[config.mk]
export PLATFORM = ihp-sg13g2
export DESIGN_NAME = compl_arb_flat
export DESIGN_NICKNAME = d
export VERILOG_FILES = /design/src/rtl/compl_arb_pkg.sv /design/src/rtl/compl_arb_if.sv /design/src/rtl/compl_arb_rr_pick.sv /design/src/rtl/compl_arb.sv /design/src/flat_wrapper.sv
export SDC_FILE = /design/constraint.sdc
export NUM_CORES = 1
export LEC_CHECK = 0
export BUFFER_PORTS_ARGS = -buffer_cell sg13g2_buf_1
export CAP_MARGIN = 20
export CORE_ASPECT_RATIO = 1.2
export CORE_MARGIN = 20
export CORE_UTILIZATION = 51
export DETAILED_ROUTE_END_ITERATION = 10
export GPL_TIMING_DRIVEN = 0
export PLACE_DENSITY_LB_ADDON = 0.1
export SLEW_MARGIN = 15
export SYNTH_ARGS = -nofsm -noshare
export SYNTH_HDL_FRONTEND = slang
export SYNTH_HIERARCHICAL = 1
export SYNTH_SLANG_ARGS = --single-unit
[constraint.sdc]
create_clock -name clk -period 2.2 [get_ports clk]
set_clock_uncertainty 0.1 [all_clocks]
set_input_delay 0.11 -clock clk [delete_from_list [all_inputs] [get_ports clk]]
set_output_delay 0.11 -clock clk [all_outputs]
set_load 0.05 [all_outputs]
[src/rtl/compl_arb_pkg.sv]
// Shared definitions for the compl_arb slice: FSM state encoding, datapath
// widths and the default WAIT timeout.
package compl_arb_pkg;

    typedef enum logic [1:0] {
        ARB_IDLE  = 2'b00,
        ARB_ISSUE = 2'b01,
        ARB_WAIT  = 2'b10,
        ARB_RESP  = 2'b11
    } arb_state_e;

    localparam int ANGLE_W     = 12;
    localparam int DATA_W      = 16;
    localparam int DEF_TIMEOUT = 15;

endpackage

[src/rtl/compl_arb_if.sv]
// Bus between the DSP clients, the arbiter and the shared cos/sin generator.
//
// Handshakes:
//   client side : req[k] is a level held until done[k] pulses for one cycle;
//                 res_r/res_i/res_id/res_err are valid only while done != 0.
//   generator   : gen_start is a one-cycle pulse with gen_angle valid; the
//                 generator answers with gen_ready (result valid) carrying
//                 gen_r/gen_i. The arbiter samples gen_ready only while it is
//                 waiting for a result.
//
// Modports:
//   slave  - the arbiter (serves requests, drives the generator)
//   master - clients plus generator model (drive req and the results)
interface compl_arb_if #(
    parameter int NREQ = 4,
    parameter int IDW  = 2
);
    logic [NREQ-1:0]                         req;
    logic [NREQ*compl_arb_pkg::ANGLE_W-1:0]  req_angle;
    logic [NREQ-1:0]                         gnt;
    logic [NREQ-1:0]                         done;
    logic [compl_arb_pkg::DATA_W-1:0]        res_r;
    logic [compl_arb_pkg::DATA_W-1:0]        res_i;
    logic [IDW-1:0]                          res_id;
    logic                                    res_err;
    logic                                    gen_start;
    logic [compl_arb_pkg::ANGLE_W-1:0]       gen_angle;
    logic                                    gen_ready;
    logic [compl_arb_pkg::DATA_W-1:0]        gen_r;
    logic [compl_arb_pkg::DATA_W-1:0]        gen_i;

    modport slave (
        input  req, req_angle, gen_ready, gen_r, gen_i,
        output gnt, done, res_r, res_i, res_id, res_err, gen_start, gen_angle
    );

    modport master (
        output req, req_angle, gen_ready, gen_r, gen_i,
        input  gnt, done, res_r, res_i, res_id, res_err, gen_start, gen_angle
    );
endinterface

[src/rtl/compl_arb_rr_pick.sv]
// Combinational round-robin selector.
// Ports:
//   req   - request vector
//   ptr   - highest-priority index this round
//   gnt   - one-hot grant of the first requester at or after ptr (wrapping)
//   id    - index of the granted requester
//   valid - any request present
module compl_arb_rr_pick #(
    parameter int NREQ = 4,
    parameter int IDW  = 2
) (
    input  logic [NREQ-1:0] req,
    input  logic [IDW-1:0]  ptr,
    output logic [NREQ-1:0] gnt,
    output logic [IDW-1:0]  id,
    output logic            valid
);

    always_comb begin
        int idx;
        gnt   = '0;
        id    = '0;
        valid = 1'b0;
        idx   = 0;
        for (int i = 0; i < NREQ; i++) begin
            // ptr is always < NREQ, so a single subtract implements the wrap
            idx = int'(ptr) + i;
            if (idx >= NREQ) begin
                idx = idx - NREQ;
            end
            if (!valid && req[idx]) begin
                valid    = 1'b1;
                id       = IDW'(idx);
                gnt[idx] = 1'b1;
            end
        end
    end

endmodule

[src/rtl/compl_arb.sv]
// Round-robin arbiter/sequencer sharing one cos/sin generator among NREQ
// requesters. A winner's angle is latched, issued to the generator, and the
// result is returned to that requester with a one-cycle done pulse.
//
// Ports:
//   clk       - system clock, rising edge
//   reset     - asynchronous active-high reset (generator shares it)
//   bus       - compl_arb_if.slave: client req/result and generator handshake
//   dbg_state - current FSM state
//
// Optional build macro COMPL_ARB_TIMEOUT_EN: bounds WAIT to TIMEOUT cycles and
// answers with res_err=1, zero data. Without it WAIT is unbounded and res_err
// is tied low.
//
// All outputs are registered and computed from the next state, so each output
// is valid in the same cycle as the state it belongs to (gen_start is high
// exactly while the FSM is in ISSUE).
module compl_arb
    import compl_arb_pkg::*;
#(
    parameter int NREQ    = 4,
    parameter int IDW     = 2,
    parameter int TIMEOUT = DEF_TIMEOUT
) (
    input  logic       clk,
    input  logic       reset,
    compl_arb_if.slave bus,
    output arb_state_e dbg_state
);

    arb_state_e          state, state_next;
    logic [IDW-1:0]      ptr_q, ptr_d;
    logic [IDW-1:0]      id_q, id_d;
    logic [NREQ-1:0]     id_onehot;

    logic [NREQ-1:0]     gnt_q, gnt_d;
    logic [NREQ-1:0]     done_q, done_d;
    logic [DATA_W-1:0]   res_r_q, res_r_d;
    logic [DATA_W-1:0]   res_i_q, res_i_d;
    logic [IDW-1:0]      res_id_q, res_id_d;
    logic                gen_start_q, gen_start_d;
    logic [ANGLE_W-1:0]  gen_angle_q, gen_angle_d;

    logic [NREQ-1:0]     pick_gnt;
    logic [IDW-1:0]      pick_id;
    logic                pick_valid;

`ifdef COMPL_ARB_TIMEOUT_EN
    localparam int CNT_W = ($clog2(TIMEOUT + 1) < 4) ? 4 : $clog2(TIMEOUT + 1);
    logic [CNT_W-1:0]    cnt_q, cnt_d;
    logic                res_err_q, res_err_d;
`endif

    compl_arb_rr_pick #(
        .NREQ (NREQ),
        .IDW  (IDW)
    ) u_rr_pick (
        .req   (bus.req),
        .ptr   (ptr_q),
        .gnt   (pick_gnt),
        .id    (pick_id),
        .valid (pick_valid)
    );

    always_comb begin
        id_onehot       = '0;
        id_onehot[id_q] = 1'b1;
    end

    always_ff @(posedge clk or posedge reset) begin
        if (reset) begin
            state       <= ARB_IDLE;
            ptr_q       <= '0;
            id_q        <= '0;
            gnt_q       <= '0;
            done_q      <= '0;
            res_r_q     <= '0;
            res_i_q     <= '0;
            res_id_q    <= '0;
            gen_start_q <= 1'b0;
            gen_angle_q <= '0;
`ifdef COMPL_ARB_TIMEOUT_EN
            cnt_q       <= '0;
            res_err_q   <= 1'b0;
`endif
        end else begin
            state       <= state_next;
            ptr_q       <= ptr_d;
            id_q        <= id_d;
            gnt_q       <= gnt_d;
            done_q      <= done_d;
            res_r_q     <= res_r_d;
            res_i_q     <= res_i_d;
            res_id_q    <= res_id_d;
            gen_start_q <= gen_start_d;
            gen_angle_q <= gen_angle_d;
`ifdef COMPL_ARB_TIMEOUT_EN
            cnt_q       <= cnt_d;
            res_err_q   <= res_err_d;
`endif
        end
    end

    always_comb begin
        state_next  = state;
        ptr_d       = ptr_q;
        id_d        = id_q;
        gnt_d       = '0;
        done_d      = '0;
        res_r_d     = '0;
        res_i_d     = '0;
        res_id_d    = '0;
        gen_start_d = 1'b0;
        gen_angle_d = '0;
`ifdef COMPL_ARB_TIMEOUT_EN
        cnt_d       = cnt_q;
        res_err_d   = 1'b0;
`endif
        case (state)
            ARB_IDLE: begin
                if (pick_valid) begin
                    // gen_angle_q doubles as the latched angle until RESP ends,
                    // so later req_angle changes cannot reach the generator
                    state_next  = ARB_ISSUE;
                    id_d        = pick_id;
                    gnt_d       = pick_gnt;
                    gen_start_d = 1'b1;
                    gen_angle_d = bus.req_angle[int'(pick_id)*ANGLE_W +: ANGLE_W];
                end
            end
            ARB_ISSUE: begin
                state_next  = ARB_WAIT;
                gnt_d       = id_onehot;
                gen_angle_d = gen_angle_q;
`ifdef COMPL_ARB_TIMEOUT_EN
                cnt_d       = '0;
`endif
            end
            ARB_WAIT: begin
                gnt_d       = id_onehot;
                gen_angle_d = gen_angle_q;
                if (bus.gen_ready) begin
                    state_next = ARB_RESP;
                    done_d     = id_onehot;
                    res_r_d    = bus.gen_r;
                    res_i_d    = bus.gen_i;
                    res_id_d   = id_q;
                end
`ifdef COMPL_ARB_TIMEOUT_EN
                else if (cnt_q == CNT_W'(TIMEOUT - 1)) begin
                    // TIMEOUT full WAIT cycles without a result: abort
                    state_next = ARB_RESP;
                    done_d     = id_onehot;
                    res_id_d   = id_q;
                    res_err_d  = 1'b1;
                end else begin
                    cnt_d = cnt_q + 1'b1;
                end
`endif
            end
            ARB_RESP: begin
                // the served requester drops to lowest priority next round
                state_next = ARB_IDLE;
                ptr_d      = (int'(id_q) == NREQ - 1) ? '0 : id_q + 1'b1;
            end
            default: begin
                state_next = ARB_IDLE;
            end
        endcase
    end

    assign bus.gnt       = gnt_q;
    assign bus.done      = done_q;
    assign bus.res_r     = res_r_q;
    assign bus.res_i     = res_i_q;
    assign bus.res_id    = res_id_q;
    assign bus.gen_start = gen_start_q;
    assign bus.gen_angle = gen_angle_q;
`ifdef COMPL_ARB_TIMEOUT_EN
    assign bus.res_err   = res_err_q;
`else
    assign bus.res_err   = 1'b0;
`endif
    assign dbg_state     = state;

endmodule

[src/flat_wrapper.sv]
// flat-port wrapper written by rule: the top's interface ports become plain ports
module compl_arb_flat import compl_arb_pkg::*;
#(
    parameter int NREQ    = 4,
    parameter int IDW     = 2,
    parameter int TIMEOUT = DEF_TIMEOUT
)
  (clk, reset, dbg_state, bus_req, bus_req_angle, bus_gen_ready, bus_gen_r, bus_gen_i, bus_gnt, bus_done, bus_res_r, bus_res_i, bus_res_id, bus_res_err, bus_gen_start, bus_gen_angle);
  compl_arb_if #(.NREQ(NREQ), .IDW(IDW)) bus_i ();
  input  logic clk;
  input  logic reset;
  output arb_state_e dbg_state;
  input wire logic [$bits(bus_i.req)-1:0] bus_req;
  input wire logic [$bits(bus_i.req_angle)-1:0] bus_req_angle;
  input wire logic [$bits(bus_i.gen_ready)-1:0] bus_gen_ready;
  input wire logic [$bits(bus_i.gen_r)-1:0] bus_gen_r;
  input wire logic [$bits(bus_i.gen_i)-1:0] bus_gen_i;
  output wire logic [$bits(bus_i.gnt)-1:0] bus_gnt;
  output wire logic [$bits(bus_i.done)-1:0] bus_done;
  output wire logic [$bits(bus_i.res_r)-1:0] bus_res_r;
  output wire logic [$bits(bus_i.res_i)-1:0] bus_res_i;
  output wire logic [$bits(bus_i.res_id)-1:0] bus_res_id;
  output wire logic [$bits(bus_i.res_err)-1:0] bus_res_err;
  output wire logic [$bits(bus_i.gen_start)-1:0] bus_gen_start;
  output wire logic [$bits(bus_i.gen_angle)-1:0] bus_gen_angle;
  assign bus_i.req = bus_req;
  assign bus_i.req_angle = bus_req_angle;
  assign bus_i.gen_ready = bus_gen_ready;
  assign bus_i.gen_r = bus_gen_r;
  assign bus_i.gen_i = bus_gen_i;
  assign bus_gnt = bus_i.gnt;
  assign bus_done = bus_i.done;
  assign bus_res_r = bus_i.res_r;
  assign bus_res_i = bus_i.res_i;
  assign bus_res_id = bus_i.res_id;
  assign bus_res_err = bus_i.res_err;
  assign bus_gen_start = bus_i.gen_start;
  assign bus_gen_angle = bus_i.gen_angle;
  compl_arb #(.NREQ(NREQ), .IDW(IDW), .TIMEOUT(TIMEOUT)) u_core (.clk(clk), .reset(reset), .bus(bus_i), .dbg_state(dbg_state));
endmodule
==> flow_results.org, run 1 <==
** Outcome
- The flow ran to the end, but the final reports show violations.
- Failing checks :: fanout limit

** Floorplanning
- DIE AREA :: ~19000 sq um
- For this design the top-level I/O count stands at 145.
- The floorplan step set the die width to roughly 130 um.
- For this configuration, the core starts out at a cell density of 0.533.
- The total area inside the core boundary comes to approximately 9000 sq um.
- Number of core rows :: 27
- In this run the vertical extent of the chip is ~150 um.
- N_taps :: 0

** Worst setup path
- Most numerous cell on the critical path :: buf_1
- In this run the critical register-to-register path is launched from u_core/ptr_q[1].
- Worst endpoint data arrival time :: about 2.1 ns
- The worst setup path is captured at a flip-flop.
- Cell Chain, Critical Path :: buf_16, buf_1, or2_2, nand2_2, a221oi_1, buf_2, buf_8, buf_1, mux4_1, a21o_1
- Of all nets on the critical path, the largest fanout is 8.
- Setup CP Type :: reg2reg
- STA puts the critical path data required time at about 2.3 ns.
- CP startpoint :: u_core/ptr_q[1]
- Cell at the slowest stage of the critical path :: mux4_1
- The worst setup path is launched from a flip-flop.
- The largest single stage delay on the critical path is around 0.32 ns.

** Worst hold path
- Hold/Removal Path Class :: in2reg
- The worst hold path begins at bus_req[2].

** Finish
- Layout overhead on the synthesized area :: 46.0%
- Layout cell share with drive strength beyond 1 :: 0.0671
- For this run, the share of the core covered by cells in the final layout is 0.779.
- Commonest cells after routing, fill and taps aside :: 169 x buf_1, 61 x dfrbpq_1, 46 x and2_1
- 0 antenna diodes ended up in the layout.
- Most common cell after layout, fill and taps aside :: buf_1
- At the end of the flow, the number of nets in the layout was between 500 and 600.

** Drt
- Post-route DRC violation count :: 0
- Detailed routing placed a total of ~220 um of wire on Metal4.
- Post-DRT Antenna Nets :: 0
- The detailed router put a total of between 7000 and 8000 um of wire on Metal2.
- After detailed routing, the total wire length is 12400 um.
- In the detailed route, the total length drawn on Metal3 is roughly 5000 um.
- The detailed router finished its first iteration with 148 violations.
- Final routed wire length divided by cell count :: roughly 29 um
- In the routed layout, each cell is associated on average with a via count of 5.31.
- Vias post-DR :: 2295
- Iteration count of the initial detailed-routing pass :: 4

** STA
- Achievable frequency :: about 0.49 GHz
- Final min period :: 2.03 ns
- Setup repair after global routing left no endpoint under its margin.
- For the pin with the worst max-slew slack, the measured transition is between 0.3 and 0.4 ns.
- Number of hold violations in the final report :: 0
- Setup violations remaining at the end of the flow were counted as 0.
- Measured against its own limit, the worst slew margin works out to 0.856.
- Adding up every negative setup slack in the final design gives 0 ns.
- Max-fanout violation count :: 1
- In the finished design, the share of the clock period the worst path needs comes to 0.921.
- The number of max-slew violations in the final report is 0.

** Yosys
- The number of nets in the synthesized netlist is just under 300.
- Sequential-to-total area share from yosys stat :: 0.622
- Each instance of the synthesized netlist takes up on average about 23 sq um.
- Synthesized netlist cell count :: between 200 and 250
- Warnings, synthesis :: 5
- In the synthesized netlist the dominant register cell turns out to be dfrbpq_1.
- The cell area that synthesis handed to floorplanning was between 4000 and 5000 sq um.
- Number of storage elements in the synthesis netlist :: a little over 60
- Count of cell types in the netlist :: 29

** Placement
- HPWL after DPL :: roughly 9000 um
- Buffers placed on the I/O ports in this run total 143.
- Final estimated routing congestion in global placement :: between 0.6 and 0.7

** Global route
- The number of antenna violations at the first check in global routing is 0.
- Entering global routing, the biggest net connects 17 pins.
- First-pass GRT wire length :: approximately 18000 um
- The number of global-route vias before repair came to approximately 2.3k.
- Total global-route track usage :: 0.0902
- GRT Residual Overflow :: 0

** Power and ir drop
- Largest voltage drop on the vdd net :: between 5 and 6 mV
- Dividing total power by cell area gives a power density of about 620 nW/um^2.
- Leakage :: around 180 nW

** Clock network
- Once the clock tree was built, the resizer swapped 0 gates to a different size.
- H-Tree Level Count :: 4
- Number of buffers added by the clock tree synthesis step :: 17
- The tree is rooted in a buf_4.
- CTS tree :: done
- Worst-Skew Late Latency :: ~0.32 ns
- The longest clock path from root to sink contains 2 buffers.
- For this design, the sink count on the clock tree is between 60 and 70.
- Clock-pin slew was measured on the worst setup and hold paths at around 0.03 ns.
- Buffers inserted to repair hold after CTS numbered 38.
- Count of buffers added by post-CTS timing repair for setup :: 0

** Run
- MaxCap Viol Count :: 0
==> final timing paths <==
check,to,slack [ns],depth (start not counted)
setup / recovery,u_core/bus.gen_angle[11],0.17,10
hold / removal,u_core/bus.gnt[2],0.03,5
setup reg to reg,u_core/bus.gen_angle[11],0.17,10
hold reg to reg,u_core/ptr_q[1],0.23,2
max in group asynchronous,u_core/bus.res_r[0],1.27,6
min in group asynchronous,u_core/bus.res_r[9],0.16,4
==> flip-flops by register name, summed over array words and instances (netlist names) <==
name	count
u_core/bus.done	4
u_core/bus.gen_angle	12
u_core/bus.gen_start	1
u_core/bus.gnt	4
u_core/bus.res_i	16
u_core/bus.res_id	2
u_core/bus.res_r	16
u_core/dbg_state	2
u_core/id_q	2
u_core/ptr_q	2
==> synth_stat cells (2+ instances only) <==
cell | instances | area, sq um
a21o_1 | 13 | 165
a21oi_1 | 5 | 45.4
a221oi_1 | 2 | 29.0
and2_1 | 46 | 417
buf_1 | 6 | 43.5
buf_2 | 2 | 18.1
buf_8 | 3 | 70.8
dfrbpq_1 | 61 | 2990
inv_1 | 10 | 54.4
mux2_1 | 2 | 36.3
mux4_1 | 12 | 457
nand2_1 | 7 | 50.8
nand2b_1 | 5 | 45.4
nand3_1 | 2 | 18.1
nor2_1 | 6 | 43.5
nor2b_1 | 3 | 27.2
o21ai_1 | 12 | 109
or2_2 | 3 | 32.7
==> per-layer routing <==
layer,GRT usage,part of all wire,up-vias
Metal2,0.247,0.58,1035
Metal3,0.126,0.40,46
Metal5,0,0,-
Metal1,-,-,1214
Metal4,0.000732,0.018,0
==> layout make-up <==
cell class	instances	area, sq um
buffer	12	178
fill	354	1990
clock inverter	3	16.3
clock buffer	17	392
multi-input combinational	126	1570
timing repair buffer	201	1800
sequential	61	2990
inverter	11	61.7
tie	1	7.26
==> logic make-up after synthesis <==
family,Yosys count,share of synthesized area
compound gates,33,0.0747
mux,14,0.103
buf+inv,23,0.0498
flops,61,0.622
xor+xnor,2,0.00604
other cells,1,0.00151
simple gates,77,0.144
==> worst max-delay path, delay by kind of cell, from the launching register on <==
| family | cells | cell delay, ns |
|---|---|---|
| mux | 1 | 0.32 |
| compound gates | 2 | 0.26 |
| simple gates | 2 | 0.18 |
| flops | 1 | 0.23 |
| buf+inv | 5 | 0.82 |
==> report_power, final <==
part           switching (mW)  internal [mW]
sequential             0.0904           1.91
combinational           0.870          0.649
clock                   0.304          0.550
total                    1.26           3.11
==> stage by stage <==
step	hold slack, ns	cell area, sq um	instances	setup WS [ns]	power, mW
6_report	0.0250	7020	432	0.173	4.37
5_1_grt	0.0170	7020	432	0.0705	4.55
4_1_cts	0.0151	7020	432	0.163	4.37
3_5_place_dp	0.156	5990	374	0.170	3.48
3_3_place_gp	0.155	5850	354	0.344	3.42
2_1_floorplan	0.0965	4810	211	0.712	3.12
No activity file was read; power rests on OpenSTA's default activity.
==> run 2, diff against run 1 <==
--- a/config.mk
+++ b/config.mk
@@ -8,7 +8,7 @@
 export BUFFER_PORTS_ARGS = -buffer_cell sg13g2_buf_1
 export CAP_MARGIN = 20
 export CORE_ASPECT_RATIO = 1.2
-export CORE_MARGIN = 20
+export CORE_MARGIN = 17
 export CORE_UTILIZATION = 51
 export DETAILED_ROUTE_END_ITERATION = 10
 export GPL_TIMING_DRIVEN = 0
==> run 2 against run 1 <==
Effect of this change:
- total power up 0.43%
- final area did not move
- the flow still finishes with violations (fanout limit)
- critical path depth did not move
- routed wire length up 2.0%
- first-iteration DRC count shrank 21%
- largest cell class unchanged
- highest routed layer unchanged
- via count grew 1.4%
- sequential power is essentially flat
==> flow_results.org, run 2 (synthesized netlist as in run 1, its figures left out) <==
** Finish
- Count of antenna diodes in the layout :: 0 (unchanged)
- The layout net count is 518 (unchanged).
- The share of cells above drive strength 1 was 0.0671 (unchanged).
- Leaving out fill and tap cells, the most frequent cell in the layout is buf_1.
- Leaving out fill and tap cells, the most frequent cells in the layout are 169 x buf_1, 61 x dfrbpq_1, 46 x and2_1.
- Layout overhead on the synthesized area :: 46.0% (unchanged)

** Clock network
- The number of CTS-inserted buffers is 17 (unchanged).
- The register clock-pin slew on the reported worst setup and hold paths is 0.03 ns (about the same).
- The number of sinks handled by clock tree synthesis was 61 (unchanged).
- Master cell of the clock root buffer :: buf_4
- H-Tree Level Count :: 4 (unchanged)
- The buffer levels on the longest clock path came to 2 (unchanged).
- The source-to-sink clock delay at the later pin of the worst-skew pair was 0.32 ns (about the same).
- CTS tree :: done

** Worst hold path
- The worst hold path cell count is 5 (unchanged).
- Hold/Removal Path Class :: in2reg

** Global route
- The global-route total usage across every layer is 0.102 (+0.0114).
- Antenna violations before repair :: 0 (unchanged)
- The number of global-route vias before repair came to 2414 (+3.3%).
- Largest net degree at the start of global routing :: 17 (unchanged)
- The wire length of the first global-routing pass came to 18800 um (+4.1%).
- The total grt overflow came to 0 (unchanged).

** Worst setup path
- Type of origin of the critical path :: flip-flop
- Setup CP Type :: reg2reg
- The data arrival time at the worst-slack endpoint came to 2.15 ns (+0.02 ns).
- The most numerous cell type found on the critical path is buf_1.
- The cell count of the worst reg-to-reg path came to 10 (unchanged).
- For this design, the slowest cell found on the critical path is mux4_1.
- Sort of element at the end of the critical path :: flip-flop
- Cell Chain, Critical Path :: buf_16, buf_1, or2_2, nand2_2, a221oi_1, buf_2, buf_8, buf_1, mux4_1, a21o_1
- Slowest Stage Delay on Critical Path :: 0.33 ns (about the same)
- Worst endpoint required time :: 2.31 ns (about the same)
- Top fanout value on the critical path :: 8 (unchanged)

** STA
- Achievable frequency :: 0.490 GHz (-0.60%)
- The share of the clock period used by the worst path after layout was 0.927 (+0.00558).
- The worst hold-check slack was 0.0175 ns (-0.00757 ns).
- Remaining max-slew budget at the tightest pin :: 0.856 (about the same)
- Final min period :: 2.04 ns (+0.0123 ns)
- The aggregate negative setup slack came to 0 ns (unchanged).
- Worst Max-Slew Pin Slew :: 0.361 ns (-0.000287 ns)
- The number of max-slew violations in the final report was 0 (unchanged).
- Number of hold violations in the final report :: 0 (unchanged)
- Setup repair after global routing left no endpoint under its margin.
- The number of max-fanout violations in the final report is 1 (unchanged).
- Number of failing setup endpoints in the final timing report :: 0 (unchanged)

** Drt
- Post-route DRC violation count :: 0 (unchanged)
- Vias post-DR :: 2327 (+1.4%)
- Post-DRT Antenna Nets :: 0 (unchanged)
- The violation count after the first detailed-routing iteration is 117 (-21%).
- Metal3 Routed Length :: 4990 um (-0.16%)
- The Metal4 wire length came to 436 um (+95%).
- Final routed wire length divided by cell count :: 29.3 um (+2.0%)
- The per-cell via count in the routed design is 5.39 (+1.4%).
- Iteration count of the initial detailed-routing pass :: 6 (+2)
- The Metal2 wire length was 7220 um (+0.57%).
- Final Routed Wirelength :: 12600 um (+2.0%)

** Floorplanning
- The number of core rows came to 27 (unchanged).
- N_taps :: 0 (unchanged)
- The initial cell density of the core is 0.533 (unchanged).
- The die outline height was 140 um (-4.1%).
- The die outline area was 17200 sq um (-8.6%).
- Width of the die :: 123 um (-4.7%)
- The total core area is 9010 sq um (unchanged).
- Top-level port count :: 145 (unchanged)

** Placement
- HPWL after DPL :: 8540 um (-2.5%)
- The number of buffers added on ports was 143 (unchanged).
- The routability congestion estimate was 0.613 (-1.4%).

** Run
- MaxCap Viol Count :: 0 (unchanged)

** Power and ir drop
- Leakage :: 184 nW (+0.43%)
- The maximum vdd drop was 4.71 mV (-12%).
- Power, Total :: 4.39 mW (+0.43%)
- P per Cell Area :: 625 nW/um^2 (+0.43%)

** Outcome
- The checks that failed: fanout limit.
- Status :: finished, violations left
-- run 2: cell counts in the layout (fill, tap and decap cells not counted) --
Identical to the previous run, type by type.
-- run 2: area by class of cell --
type                       instances  area, sq um
clock inverter                     3         16.3
buffer                            12          178
sequential                        61         2990
multi-input combinational        126         1570
fill                             354         1990
clock buffer                      17          392
timing repair buffer             201         1800
inverter                          11         61.7
tie                                1         7.26
-- run 2: worst max-delay path: cells and delay by family (launching register included) --
family	cells	cell delay (ns)
buffers and inverters	5	0.82
multiplexers	1	0.33
AO/OA/AOI/OAI	2	0.27
flip-flops	1	0.23
AND/OR/NAND/NOR	2	0.18
-- run 2: through the flow --
step / utilization / instance area (sq um) / setup WS (ns) / cells
floorplan: - / 4810 / 0.712 / 211
global placement: 0.649 / 5850 / 0.338 / 354
detailed placement: 0.665 / 5990 / 0.168 / 374
CTS: 0.779 / 7020 / 0.162 / 432
global route: 0.779 / 7020 / 0.0454 / 432
finish: 0.779 / 7020 / 0.161 / 432
-- run 2: path summary, 6_finish.rpt --
path | slack, ns | to | startpoint
max | 0.16 | u_core/bus.gen_angle[1] | u_core/ptr_q[1]
min in group asynchronous | 0.19 | u_core/bus.res_r[9] | reset
min | 0.02 | u_core/bus.gnt[0] | bus_req[0]
max reg2reg | 0.16 | u_core/bus.gen_angle[1] | u_core/ptr_q[1]
max in group asynchronous | 1.29 | u_core/bus.res_i[6] | reset
min reg2reg | 0.24 | u_core/ptr_q[1] | u_core/ptr_q[1]
-- run 2: where the power goes --
group	switching, mW	internal (mW)
clock	0.313	0.550
combinational	0.877	0.649
sequential	0.0933	1.91
total	1.28	3.11
-- run 2: timing repair --
action | in CTS | in global routing
setup buffers | 0 | 0
hold endpoints to repair | 38 | 0
hold buffers | 38 | 0
resized for setup | 0 | 0
-- run 2: layer usage --
metal   GRT usage  part of all wire
Metal2      0.281              0.57
Metal3      0.139              0.39
Metal4    0.00720             0.034
Metal5          0                 0
==> run 3, diff against run 2 <==
--- a/config.mk
+++ b/config.mk
@@ -8,10 +8,10 @@
 export BUFFER_PORTS_ARGS = -buffer_cell sg13g2_buf_1
 export CAP_MARGIN = 20
 export CORE_ASPECT_RATIO = 1.2
-export CORE_MARGIN = 17
-export CORE_UTILIZATION = 51
+export CORE_UTILIZATION = 47
 export DETAILED_ROUTE_END_ITERATION = 10
 export GPL_TIMING_DRIVEN = 0
+export HOLD_SLACK_MARGIN = 0.15
 export PLACE_DENSITY_LB_ADDON = 0.1
 export SLEW_MARGIN = 15
 export SYNTH_ARGS = -nofsm -noshare
==> constraint.sdc (replaced) <==
create_clock -name clk -period 2.3 [get_ports clk]
set_clock_uncertainty 0.1 [all_clocks]
set_input_delay 0.115 -clock clk [delete_from_list [all_inputs] [get_ports clk]]
set_output_delay 0.115 -clock clk [all_outputs]
set_load 0.05 [all_outputs]
==> run 3 against run 2 <==
Effect of this change:
- the run still ends with fanout limit unresolved
- first-iteration DRC count grew 62%
- final area grew 12%
- hold slack gained 0.19 ns
- total power shrank 2.1%
- clock power shrank 5.1%
- utilization grew 2.8 points
- fmax shrank 3.0%
- global-route usage grew 0.38 points
- largest cell class unchanged
- largest power group unchanged
- highest routed layer unchanged
==> flow_results.org, run 3 (synthesized netlist as in run 1, its figures left out) <==
** Clock network
- CTS tree :: done
- Reg clk slew, reported paths :: 0.03 ns (about the same)
- The number of CTS-inserted buffers is 17 (unchanged).
- Master cell of the clock root buffer :: buf_4
- The number of sinks handled by clock tree synthesis was 61 (unchanged).
- The buffer levels on the longest clock path came to 2 (unchanged).
- The source-to-sink clock delay at the later pin of the worst-skew pair is 0.32 ns (about the same).
- H-Tree Level Count :: 4 (unchanged)

** Finish
- The filler cell count in the final layout came to 343 (-3.1%).
- Most common cell after layout, fill and taps aside :: buf_1
- Total number of nets in the final design :: 567 (+9.5%)
- Layout cell share with drive strength beyond 1 :: 0.0603 (-0.00684)
- Count of antenna diodes in the layout :: 0 (unchanged)
- Commonest cells after routing, fill and taps aside :: 168 x buf_1, 88 x dlygate4sd3_1, 61 x dfrbpq_1
- The area of all placed cells without fillers was 7830 sq um (+12%).
- Layout overhead on the synthesized area :: 62.8%

** Drt
- The Metal4 wire length was 495 um (+14%).
- Iteration count of the initial detailed-routing pass :: 4 (-2)
- After detailed routing, no signal wire sits above Metal4.
- Detailed Route Iter0 Violations :: 190 (+62%)
- The per-cell routed wire length came to 28.8 um (-1.6%).
- DRT Metal2 WL :: 7940 um (+10%)
- The total via count after detailed routing came to 2587 (+11%).
- Metal3 Routed Length :: 5420 um (+8.6%)
- Final Routed Wirelength :: 13900 um (+9.6%)
- The residual DRC count was 0 (unchanged).
- The per-cell via count in the routed design is 5.38 (-0.15%).
- Post-DRT Antenna Nets :: 0 (unchanged)

** Floorplanning
- The die outline height is 146 um (+3.9%).
- The initial cell density of the core came to 0.496 (-0.0379).
- N_taps :: 0 (unchanged)
- The width of the die is 127 um (+3.8%).
- The total I/O pin count came to 145 (unchanged).
- Floorplan Core Area :: 9700 sq um (+7.6%)
- Number of core rows :: 28 (+3.7%)
- The die outline area came to 18600 sq um (+7.8%).

** Worst hold path
- The worst hold path belongs to the class in2reg.

** STA
- The share of the clock period used by the worst path after layout is 0.914 (-0.0124).
- Final min period :: 2.10 ns (+0.0641 ns)
- Unrepaired setup endpoints after global routing :: false
- Achievable frequency :: 0.475 GHz (-3.0%)
- The slack of the critical path came to 0.197 ns (+0.0359 ns).
- Remaining max-slew budget at the tightest pin :: 0.847 (-0.00904)
- The final hold violation count came to 0 (unchanged).
- The count of endpoints failing setup in the final report is 0 (unchanged).
- The worst hold-check slack is 0.208 ns (+0.190 ns).
- Number of slew-limit violations in the final report :: 0 (unchanged)
- The slew at the pin closest to its max-slew limit is 0.384 ns (+0.0227 ns).
- Max-fanout violation count :: 1 (unchanged)
- Final total negative setup slack :: 0 ns (unchanged)

** Placement
- PortBufs :: 143 (unchanged)
- The pre-CTS worst setup slack came to 0.267 ns (+0.0997 ns).
- The post-placement cell area was 5980 sq um (-0.12%).
- The routability congestion estimate came to 0.618 (+0.80%).
- HPWL after DPL :: 8440 um (-1.1%)

** Worst setup path
- Type of origin of the critical path :: flip-flop
- The setup path with the least slack is of type reg2reg.
- Worst endpoint data arrival time :: 2.21 ns (+0.06 ns)
- The data required time at the worst endpoint came to 2.41 ns (+0.10 ns).
- Traced cell by cell, the critical path runs through buf_16, buf_1, or2_2, o21ai_1, a221oi_1, buf_1, mux4_1, dlygate4sd3_1, a21o_1.
- Most numerous cell on the critical path :: buf_1
- Buffers & Inverters on Critical Path :: 4 (-1)
- The worst setup path is captured at a flip-flop.
- Among all stages on the critical path, the largest delay is contributed by dlygate4sd3_1.
- Grouping stages by cell kind, the critical path spends the most delay in buffers and inverters.
- The peak per-stage delay on the critical path was 0.39 ns (+0.06 ns).
- The maximum net fanout on the critical path is 8 (unchanged).

** Outcome
- Failing checks :: fanout limit
- Status :: finished, violations left

** Power and ir drop
- P per Cell Area :: 549 nW/um^2 (-12%)
- The total leakage power is 197 nW (+7.2%).
- The maximum vdd drop was 5.99 mV (+27%).

** Global route
- Total global-route track usage :: 0.105 (+0.00383)
- GRT Residual Overflow :: 0 (unchanged)
- Vias in the first global route :: 2630 (+8.9%)
- Antenna violations before repair :: 0 (unchanged)
- The pin count of the biggest net entering global routing was 17 (unchanged).
- The wire length of the first global-routing pass is 20900 um (+11%).

** Run
- MaxCap Viol Count :: 0 (unchanged)
run 3: cell types whose count changed in the layout (fill, tap and decap cells not counted), sizes merged:
cell / change
dlygate4sd3: +50
buf: -1
run 3: metrics by stage:
stage               utilization  cells  total power, mW
floorplan                     -    211             2.99
global placement          0.602    354             3.27
detailed placement        0.617    373             3.32
CTS                       0.807    481             4.29
global route              0.807    481             4.48
finish                    0.807    481             4.30
run 3: area by class of cell:
type | instances | area [sq um] | area share
clock buffers | 17 | 392 | 0.0501
inverters | 11 | 61.7 | 0.00788
flip-flops and latches | 61 | 2990 | 0.382
multi-input cells | 126 | 1570 | 0.201
clock inverters | 3 | 16.3 | 0.00209
plain buffers | 12 | 178 | 0.0227
repair buffers | 250 | 2610 | 0.334
tie cells | 1 | 7.26 | 0.000927
run 3: metal layers:
layer   global-route usage  vias up
Metal5                   0        -
Metal4             0.00446        0
Metal3               0.142       76
Metal2               0.291     1199
Metal1                   -     1312
run 3: worst register-to-register path, stage by stage, from the launching register on:
cell and delay (ns):
dfrbpq_1 0.23, buf_16 0.10, buf_1 0.15, or2_2 0.15, o21ai_1 0.06, a221oi_1 0.34, buf_1 0.20, mux4_1 0.17
dlygate4sd3_1 0.39, a21o_1 0.11
run 3: power by group:
part	internal [mW]	switching (mW)
clock	0.526	0.292
sequential	1.82	0.0860
combinational	0.716	0.852
run 3: final timing paths:
kind                                 start                      end  slack (ns)  depth (start not counted)
hold reg to reg            u_core/ptr_q[1]          u_core/ptr_q[1]        0.24                          2
max in group asynchronous            reset     u_core/bus.res_r[13]        1.10                          6
setup / recovery           u_core/ptr_q[1]  u_core/bus.gen_angle[2]        0.20                          9
min in group asynchronous            reset      u_core/bus.res_r[9]        0.47                          4
setup reg to reg           u_core/ptr_q[1]  u_core/bus.gen_angle[2]        0.20                          9
hold / removal                bus_gen_i[8]      u_core/bus.res_i[8]        0.21                          3
run 3: repair_timing:
action | in CTS | in global routing
setup buffers | 0 | 0
hold buffers | 88 | 0
resized for setup | 0 | 0
endpoints found under the hold margin | 58 | 0
